## src/rtl/timer_control.sv

```systemverilog
// -----------------------------------------------------------------------------
// timer_control
//
// Host-side control/status front end for the two OPL2 timers.
//   - Decodes host writes to 0x02 (timer 1 init), 0x03 (timer 2 init) and
//     0x04 (IRQ reset / masks / start enables).
//   - Detects rising edges on the timers' overflow levels and latches them
//     into sticky flags ft1/ft2 unless the timer is masked.
//   - Presents status = {irq, ft1, ft2, 5'b00000} and an active-low IRQ.
//
// Ports:
//   clk             in   system clock, all logic on posedge
//   reset           in   synchronous active-high reset
//   write           in   register write strobe
//   address[7:0]    in   register address (sampled when write=1)
//   data[7:0]       in   register write data (sampled when write=1)
//   timer1_overflow in   overflow level from timer 1
//   timer2_overflow in   overflow level from timer 2
//   timer1_init     out  reload value for timer 1
//   timer2_init     out  reload value for timer 2
//   timer1_start    out  run enable for timer 1
//   timer2_start    out  run enable for timer 2
//   status[7:0]     out  {irq, ft1, ft2, 5'b00000}
//   irq_n           out  active-low interrupt request
//
// Configuration macro:
//   OPL_TIMER_IRQ_PIN_EN  defined   -> irq_n = ~(ft1 | ft2)
//                         undefined -> irq_n tied to 1 (host polls status)
//
// Timer width comes from REG_TIMER_WIDTH (opl.vh); defaults to 8 here when
// that header has not been included ahead of this file.
// -----------------------------------------------------------------------------
`ifndef REG_TIMER_WIDTH
`define REG_TIMER_WIDTH 8
`endif

module timer_control (
    input  logic                        clk,
    input  logic                        reset,
    input  logic                        write,
    input  logic [7:0]                  address,
    input  logic [7:0]                  data,
    input  logic                        timer1_overflow,
    input  logic                        timer2_overflow,
    output logic [`REG_TIMER_WIDTH-1:0] timer1_init,
    output logic [`REG_TIMER_WIDTH-1:0] timer2_init,
    output logic                        timer1_start,
    output logic                        timer2_start,
    output logic [7:0]                  status,
    output logic                        irq_n
);

    localparam int TIMER_W = `REG_TIMER_WIDTH;

    logic [TIMER_W-1:0] timer1_init_reg;
    logic [TIMER_W-1:0] timer2_init_reg;
    logic               timer1_start_reg;
    logic               timer2_start_reg;

    // Register 0x04 decode: bit 7 selects IRQ reset versus control update.
    logic irq_reset_wr;
    logic ctrl_wr;
    assign irq_reset_wr = write && (address == 8'h04) &&  data[7];
    assign ctrl_wr      = write && (address == 8'h04) && !data[7];

    // Per-timer vectors; index 0 is timer 1, index 1 is timer 2.
    logic [1:0] ov_in;
    logic [1:0] mask_wdata;
    logic [1:0] flag_vec;
    assign ov_in      = {timer2_overflow, timer1_overflow};
    assign mask_wdata = {data[5], data[6]};

    // Init and start registers.
    always_ff @(posedge clk) begin
        if (reset) begin
            timer1_init_reg  <= '0;
            timer2_init_reg  <= '0;
            timer1_start_reg <= 1'b0;
            timer2_start_reg <= 1'b0;
        end else if (write) begin
            if (address == 8'h02) begin
                timer1_init_reg <= data[TIMER_W-1:0];
            end
            if (address == 8'h03) begin
                timer2_init_reg <= data[TIMER_W-1:0];
            end
            if (ctrl_wr) begin
                timer1_start_reg <= data[0];
                timer2_start_reg <= data[1];
            end
        end
    end

    // Edge detector, mask and sticky flag for each timer.
    generate
        for (genvar gi = 0; gi < 2; gi++) begin : g_timer
            logic ov_q_reg;
            logic mask_reg;
            logic flag_reg;
            logic rise;

            assign rise = ov_in[gi] & ~ov_q_reg;

            always_ff @(posedge clk) begin
                if (reset) begin
                    // Previous level reset high: an overflow already present
                    // when reset releases must not look like a fresh edge.
                    ov_q_reg <= 1'b1;
                    mask_reg <= 1'b0;
                    flag_reg <= 1'b0;
                end else begin
                    ov_q_reg <= ov_in[gi];
                    // The mask in force before this edge gates the rise; a
                    // same-cycle set beats an IRQ reset so no event is lost.
                    if (rise && !mask_reg) begin
                        flag_reg <= 1'b1;
                    end else if (irq_reset_wr) begin
                        flag_reg <= 1'b0;
                    end
                    if (ctrl_wr) begin
                        mask_reg <= mask_wdata[gi];
                    end
                end
            end

            assign flag_vec[gi] = flag_reg;
        end
    endgenerate

    logic irq;
    assign irq = |flag_vec;

    assign timer1_init  = timer1_init_reg;
    assign timer2_init  = timer2_init_reg;
    assign timer1_start = timer1_start_reg;
    assign timer2_start = timer2_start_reg;
    assign status       = {irq, flag_vec[0], flag_vec[1], 5'b00000};

`ifdef OPL_TIMER_IRQ_PIN_EN
    assign irq_n = ~irq;
`else
    assign irq_n = 1'b1;
`endif

endmodule
```

## config.mk

```make
export PLATFORM = ihp-sg13g2
export DESIGN_NAME = timer_control
export DESIGN_NICKNAME = d
export VERILOG_FILES = /design/src/rtl/timer_control.sv
export SDC_FILE = /design/constraint.sdc
export NUM_CORES = 1
export LEC_CHECK = 0
export BUFFER_PORTS_ARGS = -buffer_cell sg13g2_buf_1
export CAP_MARGIN = 20
export CORE_MARGIN = 20
export CORE_UTILIZATION = 51
export CTS_BUF_LIST = sg13g2_buf_8
export CTS_CLUSTER_DIAMETER = 100
export DETAILED_ROUTE_END_ITERATION = 10
export GPL_ROUTABILITY_DRIVEN = 0
export GPL_TIMING_DRIVEN = 0
export HOLD_SLACK_MARGIN = 0.06
export PLACE_DENSITY = 0.82
export SLEW_MARGIN = 25
export SYNTH_ARGS = -nofsm -noshare
export SYNTH_HDL_FRONTEND = slang
export SYNTH_SLANG_ARGS = --single-unit
```

## constraint.sdc

```tcl
create_clock -name clk -period 0.9 [get_ports clk]
set_input_delay 0.045 -clock clk [delete_from_list [all_inputs] [get_ports clk]]
set_output_delay 0.045 -clock clk [all_outputs]
set_load 0.1 [all_outputs]
```

==> impl_metrics.env, run 1 <==
export IMPL_hold_ws_ns=0.0995
export IMPL_cp_arrival_ns=0.87
export IMPL_final_cell_mix="buf_1 (55), nor2b_1 (31), tiehi (25)"
export IMPL_p_leak_nw=80.9
export IMPL_finalWirelength_um=4270
export IMPL_cts_tree="done"
export IMPL_finalSetupTns_ns=0
export IMPL_grt_pass1_wl_um=6620
export IMPL_ant_nets=0
export IMPL_seq_area_frac_synth=0.547
export IMPL_viasPerCell=4.67
export IMPL_area_growth_pct=29.6
export IMPL_taps=0
export IMPL_ys_ff_latch=24
export IMPL_htreeDepth=2
export IMPL_timing_final_hold_violations=0
export IMPL_cts_buffers=5
export IMPL_avgRoutedWirePerCell_um=22.7
export IMPL_drive_above_1_share=0.0479
export IMPL_clk_latency_ns=0.14
export IMPL_die_height_um=105
export IMPL_max_freq_mhz=1170
export IMPL_cp_end_kind="flop"
export IMPL_floorplan_rows=16
export IMPL_dp_cells=183
export IMPL_clock_root_buffer="buf_8"
export IMPL_drv_fanout=0
export IMPL_slew_headroom=0.827
export IMPL_grt_usage=0.0577
export IMPL_synthCells=112
export IMPL_metal4_length_um=104
export IMPL_clock_skew_ns=0.00170
export IMPL_core_um2=3890
export IMPL_drcViolationCount=0
export IMPL_dieArea_um2=11000
export IMPL_diodes=0
export IMPL_nNetsFinal=211
export IMPL_finalMaxSlewViolations=0
export IMPL_antenna_found_initial=0
export IMPL_first_iter_violations=35
export IMPL_yosys_cell_types_count=17
export IMPL_final_common_cell="buf_1"
export IMPL_cts_buffer_depth=2
export IMPL_grt_max_degree=9
export IMPL_yosysTopAreaCell="dfrbpq_1"
export IMPL_instances_no_fill=188
export IMPL_fin_crit_ns=0.856
export IMPL_first_pass_iters=4
export IMPL_fin_area_um2=2780
export IMPL_placed_area_um2=2660
export IMPL_critPathKind="in -> reg"
export IMPL_p_per_area_nw_per_um2=826
export IMPL_clk_pin_slew_ns=0.03
export IMPL_wl_metal3_um=1690
export IMPL_status="complete, no violations"
export IMPL_wl_metal2_um=2480
export IMPL_hpwl_um=3580
export IMPL_io_buffers=40
export IMPL_cp_max_fo=4
export IMPL_period_share=0.951
export IMPL_worst_ir_drop_vdd_v=0.00455
export IMPL_start_util=0.552
export IMPL_avgSynthCellArea_um2=19.2
export IMPL_num_vias=878
export IMPL_required_ns=0.92
export IMPL_cts_sinks=24
export IMPL_setup_viol=0
export IMPL_worstMarginPinSlew_ns=0.434
export IMPL_synthTopCellsByArea="dfrbpq_1 (55%), mux2_1 (17%), nor2b_1 (13%), buf_1 (4.4%), nand4_1 (1.5%)"
export IMPL_io_pins=48
export IMPL_maxCapViolCount=0
export IMPL_synth_area_um2=2150
export IMPL_synth_top_area_frac=0.547
export IMPL_overflow=0
export IMPL_die_w_um=105
export IMPL_critical_path_startpoint_type="primary input"
export IMPL_hold_class="in -> reg"
export IMPL_first_global_vias=959
export IMPL_rsz0062_at_grt="no"
export IMPL_synth_warnings=1
[layer usage]
layer   track usage  part of all wire
Metal5            0                 0
Metal4            0             0.024
Metal3       0.0797              0.40
Metal2        0.163              0.58
[synth_stat cells]
cell / count
and2_1: 1
nand2b_1: 2
nand4_1: 3
or2_1: 3
nor2_1: 2
or4_1: 2
nor2b_1: 31
dfrbpq_1: 24
mux2_1: 20
buf_2: 2
o21ai_1: 2
tielo: 1
and4_1: 1
tiehi: 1
inv_1: 3
buf_1: 13
nor4_2: 1
[worst max-delay path, cell delays in order]
cell and delay (ns):
buf_1 0.06, nor4_2 0.20, nand4_1 0.36, mux2_1 0.21
[cells by family (layout without fill, tap and decap cells)]
family | Yosys count | in the layout | share of synthesized area
muxes | 20 | 20 | 0.169
buffers and inverters | 18 | 66 | 0.0600
AOI/OAI and AO/OA | 2 | 2 | 0.00845
DFF | 24 | 24 | 0.547
and+or+nand+nor | 46 | 46 | 0.209
other | 2 | 30 | 0.00676
[repair_timing]
action / in CTS / in global routing
setup buffers: 0 / 0
resized for setup: 0 / 1
endpoints found under the setup margin: 0 / 1
hold buffers: 0 / 0
[layout make-up]
type                    instances  area [um2]
flip-flops and latches         24        1180
fillers                       198        1110
multi-input cells              68         829
repair buffers                 43         314
tie cells                      30         218
clock buffers                   5         118
plain buffers                  15         112
inverters                       3        16.3
[power by group]
| group | switching [mW] | internal [mW] |
|---|---|---|
| Clock | 0.247 | 0.409 |
| Combinational | 0.142 | 0.0477 |
| Sequential | 0.00276 | 1.45 |
| Total | 0.392 | 1.91 |
[path summary, 6_finish.rpt]
| check | end | slack [ns] | from | cells past startpoint |
|---|---|---|---|---|
| setup / recovery | g_timer[1].mask_reg$_SDFFE_PP0P_ | 0.04 | address[6] | 4 |
| hold / removal | g_timer[0].ov_q_reg$_SDFF_PP1_ | 0.1 | timer1_overflow | 2 |
| setup reg to reg | g_timer[1].flag_reg$_SDFFE_PP0P_ | 0.34 | g_timer[1].mask_reg$_SDFFE_PP0P_ | 2 |
| hold reg to reg | g_timer[0].flag_reg$_SDFFE_PP0P_ | 0.31 | g_timer[0].flag_reg$_SDFFE_PP0P_ | 2 |
[through the flow]
stage	power, mW	setup WS, ns	util
6_report	2.30	0.0441	0.715
5_1_grt	2.36	0.00665	0.715
4_1_cts	2.31	0.0317	0.715
3_5_place_dp	1.65	-0.0854	0.685
3_3_place_gp	1.64	-0.0639	0.679
2_1_floorplan	1.61	0.0771	-
(Power assumes the default switching activity.)
==> inputs of run 2 (changes only) <==
--- a/config.mk
+++ b/config.mk
@@ -7,15 +7,17 @@
 export LEC_CHECK = 0
 export BUFFER_PORTS_ARGS = -buffer_cell sg13g2_buf_1
 export CAP_MARGIN = 20
+export CELL_PAD_IN_SITES_DETAIL_PLACEMENT = 1
+export CELL_PAD_IN_SITES_GLOBAL_PLACEMENT = 1
 export CORE_MARGIN = 20
-export CORE_UTILIZATION = 51
+export CORE_UTILIZATION = 40
 export CTS_BUF_LIST = sg13g2_buf_8
 export CTS_CLUSTER_DIAMETER = 100
 export DETAILED_ROUTE_END_ITERATION = 10
 export GPL_ROUTABILITY_DRIVEN = 0
 export GPL_TIMING_DRIVEN = 0
 export HOLD_SLACK_MARGIN = 0.06
-export PLACE_DENSITY = 0.82
+export PLACE_DENSITY = 0.85
 export SLEW_MARGIN = 25
 export SYNTH_ARGS = -nofsm -noshare
 export SYNTH_HDL_FRONTEND = slang
==> run 2 against run 1 <==
Against the previous run:
- wire length up 19%
- first-iteration DRC count up 60%
- worst hold slack worse by 0.0091 ns
- fmax up 7.2%
- largest power group unchanged
==> impl_metrics.env, run 2 (same netlist as run 1, synthesis figures left out) <==
export IMPL_status="complete, no violations"
export IMPL_io_pins=48
export IMPL_finalWorstSetupSlack_ns=0.102
export IMPL_max_freq_mhz=1250
export IMPL_required_ns=0.92
export IMPL_cp_arrival_ns=0.82
export IMPL_maxCapViolCount=0
export IMPL_die_height_um=113
export IMPL_htreeDepth=2
export IMPL_viasPerCell=4.86
export IMPL_instances_no_fill=189
export IMPL_first_global_vias=1046
export IMPL_start_util=0.433
export IMPL_clock_root_buffer="buf_8"
export IMPL_nFillCells=343
export IMPL_cts_tree="done"
export IMPL_postCtsHoldBufs=0
export IMPL_p_leak_nw=130
export IMPL_drive_above_1_share=0.0529
export IMPL_dp_cells=183
export IMPL_critical_path_max_stage_delay_ns=0.21
export IMPL_reg2reg_from="g_timer[0].mask_reg$_SDFFE_PP0P_"
export IMPL_cts_buffer_depth=2
export IMPL_first_iter_violations=56
export IMPL_floorplan_rows=18
export IMPL_avgRoutedWirePerCell_um=26.8
export IMPL_worstMarginPinSlew_ns=0.438
export IMPL_clock_skew_ns=0.000138
export IMPL_cp_max_fo=8
export IMPL_finalSetupTns_ns=0
export IMPL_die_w_um=113
export IMPL_fin_area_um2=2800
export IMPL_power_mw=2.32
export IMPL_setup_viol=0
export IMPL_clk_latency_ns=0.14
export IMPL_area_growth_pct=30.2
export IMPL_num_vias=919
export IMPL_startpoint="address[6]"
export IMPL_hold_class="in -> reg"
export IMPL_diodes=0
export IMPL_final_cell_mix="buf_1 (55), nor2b_1 (31), tiehi (25)"
export IMPL_grt_max_degree=9
export IMPL_worst_ir_drop_vdd_v=0.00585
export IMPL_critPathKind="in -> reg"
export IMPL_grt_usage=0.0604
export IMPL_nNetsFinal=212
export IMPL_period_share=0.887
export IMPL_rsz0062_at_grt="no"
export IMPL_dieArea_um2=12800
export IMPL_p_per_area_nw_per_um2=830
export IMPL_fin_crit_ns=0.798
export IMPL_timing_final_hold_violations=0
export IMPL_finalWirelength_um=5070
export IMPL_ant_nets=0
export IMPL_overflow=0
export IMPL_reg2regPathDepth=2
export IMPL_first_pass_iters=4
export IMPL_taps=0
export IMPL_critical_path_startpoint_type="primary input"
export IMPL_cts_buffers=5
export IMPL_antenna_found_initial=0
export IMPL_finalMaxSlewViolations=0
export IMPL_path_cells="buf_1 > nor4_2 > nand4_1 > buf_2 > mux2_1"
export IMPL_cts_sinks=24
export IMPL_final_common_cell="buf_1"
export IMPL_hpwl_um=4060
export IMPL_core_um2=4960
export IMPL_grt_pass1_wl_um=7860
export IMPL_postLayoutCoreUtil=0.564
export IMPL_drcViolationCount=0
export IMPL_rrSetupSlack_ns=0.35
export IMPL_io_buffers=40
export IMPL_crit_end="timer1_init[1]$_SDFFE_PP0P_"
export IMPL_clk_pin_slew_ns=0.03
export IMPL_placed_area_um2=2660
export IMPL_post_place_ws_ns=-0.150
export IMPL_hold_ws_ns=0.0904
export IMPL_drv_fanout=0
export IMPL_slew_headroom=0.825
export IMPL_cp_end_kind="flop"
export IMPL_cp_slowest_cell="nor4_2"
export IMPL_timing_rr_end="g_timer[0].flag_reg$_SDFFE_PP0P_"
[run 2: cell count changes in the layout (fill, tap and decap cells not counted)]
cell   delta
buf_4     +1
[run 2: worst min path at each step]
| stage | slack (ns) | from | endpoint | depth (start not counted) |
|---|---|---|---|---|
| 2_1_floorplan | 0.15 | timer2_overflow | g_timer[1].ov_q_reg$_SDFF_PP1_ | 1 |
| 3_3_place_gp | 0.23 | timer1_overflow | g_timer[0].ov_q_reg$_SDFF_PP1_ | 2 |
| 3_5_place_dp | 0.24 | timer1_overflow | g_timer[0].ov_q_reg$_SDFF_PP1_ | 2 |
| 4_1_cts | 0.09 | timer1_overflow | g_timer[0].ov_q_reg$_SDFF_PP1_ | 2 |
| 5_1_grt | 0.10 | timer1_overflow | g_timer[0].ov_q_reg$_SDFF_PP1_ | 2 |
| 6_report | 0.09 | timer1_overflow | g_timer[0].ov_q_reg$_SDFF_PP1_ | 2 |
[run 2: layout make-up]
cell class | instances | area, um2 | area share
Inverter | 3 | 16.3 | 0.00584
Clock buffer | 5 | 118 | 0.0422
Timing Repair Buffer | 44 | 328 | 0.117
Buffer | 15 | 112 | 0.0402
Tie cell | 30 | 218 | 0.0778
Multi-Input combinational cell | 68 | 829 | 0.296
Sequential cell | 24 | 1180 | 0.420
[run 2: critical path, delay by kind of cell]
| family | cells | cell delay, ns |
|---|---|---|
| buffers and inverters | 2 | 0.24 |
| muxes | 1 | 0.16 |
| and+or+nand+nor | 2 | 0.38 |
[run 2: metal layers]
layer | global-route usage | vias up | routed length, um
Metal5 | 0 | - | 0
Metal4 | 0.00726 | 0 | 192
Metal3 | 0.0781 | 13 | 1840
Metal2 | 0.169 | 402 | 3040
Metal1 | - | 504 | -
[run 2: repair_timing]
item,in CTS,in global routing
setup buffers,0,1
resized for setup,0,1
endpoints found under the setup margin,0,5
[run 2: power breakdown]
group	total, mW	switching (mW)	internal [mW]
registers	1.45	0.00331	1.45
logic	0.196	0.148	0.0478
clock network	0.673	0.263	0.410
total	2.32	0.415	1.91
==> inputs of run 3 (changes only) <==
--- a/config.mk
+++ b/config.mk
@@ -17,7 +17,7 @@
 export GPL_ROUTABILITY_DRIVEN = 0
 export GPL_TIMING_DRIVEN = 0
 export HOLD_SLACK_MARGIN = 0.06
-export PLACE_DENSITY = 0.85
+export PLACE_DENSITY_LB_ADDON = 0.1
 export SLEW_MARGIN = 25
 export SYNTH_ARGS = -nofsm -noshare
 export SYNTH_HDL_FRONTEND = slang
==> run 3 against run 2 <==
Against the previous run:
- critical endpoint is now status[7]
- setup slack got worse by 0.053 ns
- critical path type is now reg -> out
- highest routed layer unchanged
- largest cell class unchanged
- largest power group unchanged
- via count down 3.6%
- clock-buffer cell count unchanged
==> impl_metrics.env, run 3 (same netlist as run 1, synthesis figures left out) <==
export IMPL_first_global_vias=1062
export IMPL_avgRoutedWirePerCell_um=25.0
export IMPL_ant_nets=0
export IMPL_p_sw_frac=0.175
export IMPL_hpwl_um=3950
export IMPL_overflow=0
export IMPL_critical_path_startpoint_type="flop"
export IMPL_final_cell_mix="buf_1 (56), nor2b_1 (31), tiehi (25)"
export IMPL_clock_skew_ns=0.00147
export IMPL_fin_area_um2=2800
export IMPL_cts_sinks=24
export IMPL_path_cells="or2_1 > buf_1 > buf_1"
export IMPL_cts_buffers=5
export IMPL_p_clk_frac=0.288
export IMPL_drive_above_1_share=0.0476
export IMPL_critical_path_max_stage_delay_ns=0.34
export IMPL_floorplan_rows=18
export IMPL_comb_power_share=0.083
export IMPL_hold_class="in -> reg"
export IMPL_clock_root_buffer="buf_8"
export IMPL_critPathKind="reg -> out"
export IMPL_clk_latency_ns=0.14
export IMPL_cts_tree="done"
export IMPL_timing_rr_end="g_timer[1].flag_reg$_SDFFE_PP0P_"
export IMPL_cp_end_kind="output pin"
export IMPL_required_ns=0.85
export IMPL_io_buffers=40
export IMPL_reg2reg_from="g_timer[1].mask_reg$_SDFFE_PP0P_"
export IMPL_placed_area_um2=2660
export IMPL_cp_max_fo=3
export IMPL_status="complete, no violations"
export IMPL_htreeDepth=2
export IMPL_fin_crit_ns=0.851
export IMPL_worst_ir_drop_vdd_v=0.00979
export IMPL_cts_buffer_depth=2
export IMPL_io_pins=48
export IMPL_finalWirelength_um=4730
export IMPL_grt_max_degree=9
export IMPL_die_w_um=113
export IMPL_core_um2=4960
export IMPL_cpMostUsedCell="buf_1"
export IMPL_first_pass_iters=4
export IMPL_antenna_found_initial=0
export IMPL_period_share=0.946
export IMPL_grt_pass1_wl_um=7330
export IMPL_worstHoldStart="timer1_overflow"
export IMPL_setup_viol=0
export IMPL_start_util=0.433
export IMPL_rrSetupSlack_ns=0.34
export IMPL_power_switching_mw=0.403
export IMPL_grt_usage=0.0555
export IMPL_first_iter_violations=40
export IMPL_holdPathEnd="g_timer[0].ov_q_reg$_SDFF_PP1_"
export IMPL_dieArea_um2=12800
export IMPL_nNetsFinal=212
export IMPL_drcViolationCount=0
export IMPL_viasPerCell=4.69
export IMPL_reg2regPathDepth=2
export IMPL_rsz0062_at_grt="no"
export IMPL_p_per_area_nw_per_um2=826
export IMPL_maxCapViolCount=0
export IMPL_max_freq_mhz=1170
export IMPL_cp_arrival_ns=0.81
export IMPL_p_int_mw=1.91
export IMPL_cp_slowest_cell="buf_1"
export IMPL_timing_final_hold_violations=0
export IMPL_taps=0
export IMPL_area_growth_pct=30.2
export IMPL_clk_pin_slew_ns=0.03
export IMPL_die_height_um=113
export IMPL_diodes=0
export IMPL_final_common_cell="buf_1"
export IMPL_worstMarginPinSlew_ns=0.440
export IMPL_hold_ws_ns=0.0870
export IMPL_slew_headroom=0.824
export IMPL_finalMaxSlewViolations=0
export IMPL_p_leak_nw=129
export IMPL_postLayoutCoreUtil=0.563
export IMPL_seqPwrFrac=0.629
export IMPL_num_vias=886
export IMPL_drv_fanout=0
export IMPL_hold_path_cell_count=2
run 3: cell count changes in the layout (fill, tap and decap cells not counted):
cell and delta:
buf_2 -1, buf_1 +1
run 3: how the worst max path moves through the flow:
stage                                                start                               end  slack [ns]  depth (start not counted)
after floorplan                timer1_init[2]$_SDFFE_PP0P_       timer1_init[2]$_SDFFE_PP0P_        0.08                          2
after global placement                          address[6]  g_timer[1].mask_reg$_SDFFE_PP0P_       -0.09                          4
after detailed placement                        address[6]         timer2_start$_SDFFE_PP0P_       -0.12                          4
after CTS                                       address[6]         timer2_start$_SDFFE_PP0P_        0.03                          4
after global routing      g_timer[0].flag_reg$_SDFFE_PP0P_                         status[7]       0.008                          3
final                     g_timer[1].flag_reg$_SDFFE_PP0P_                         status[7]        0.05                          3
run 3: final cells by class:
cell class	instances	area (um2)
buffer	15	112
clock buffer	5	118
fill	343	2170
inverter	3	16.3
multi-input combinational	68	829
sequential	24	1180
tie	30	218
timing repair buffer	44	327
run 3: repair_timing:
item                                    in CTS  in global routing
setup buffers                                0                  1
endpoints found under the setup margin       0                  4
endpoints found under the hold margin        0                  0
hold buffers                                 0                  0
gates resized for setup                      0                  0
run 3: metrics by stage:
step,instances,setup slack [ns],TNS [ns],power [mW]
5_1_grt,189,0.00810,0,2.37
6_report,189,0.0486,0,2.31
3_3_place_gp,180,-0.0934,-0.366,1.64
3_5_place_dp,183,-0.118,-0.715,1.66
4_1_cts,188,0.0275,0,2.32
2_1_floorplan,140,0.0771,0,1.61
run 3: metal layers:
layer | wire, um | part of all wire | GRT usage
Metal4 | 28 | 0.0059 | 0
Metal3 | 1890 | 0.40 | 0.0787
Metal5 | 0 | 0 | 0
Metal2 | 2810 | 0.59 | 0.153
run 3: power by group through the flow:
| stage | clock [mW] | sequential (mW) | combinational [mW] |
|---|---|---|---|
| CTS | 0.677 | 1.45 | 0.191 |
| finish | 0.664 | 1.45 | 0.192 |
| detailed placement | 0 | 1.46 | 0.190 |
| global route | 0.709 | 1.45 | 0.209 |
| floorplan | 0 | 1.47 | 0.140 |
| global placement | 0 | 1.46 | 0.180 |
run 3: critical path, delay by kind of cell (launching register included):
| kind | cells | cell delay [ns] |
|---|---|---|
| and+or+nand+nor | 1 | 0.08 |
| buffers and inverters | 2 | 0.40 |
| DFF | 1 | 0.19 |
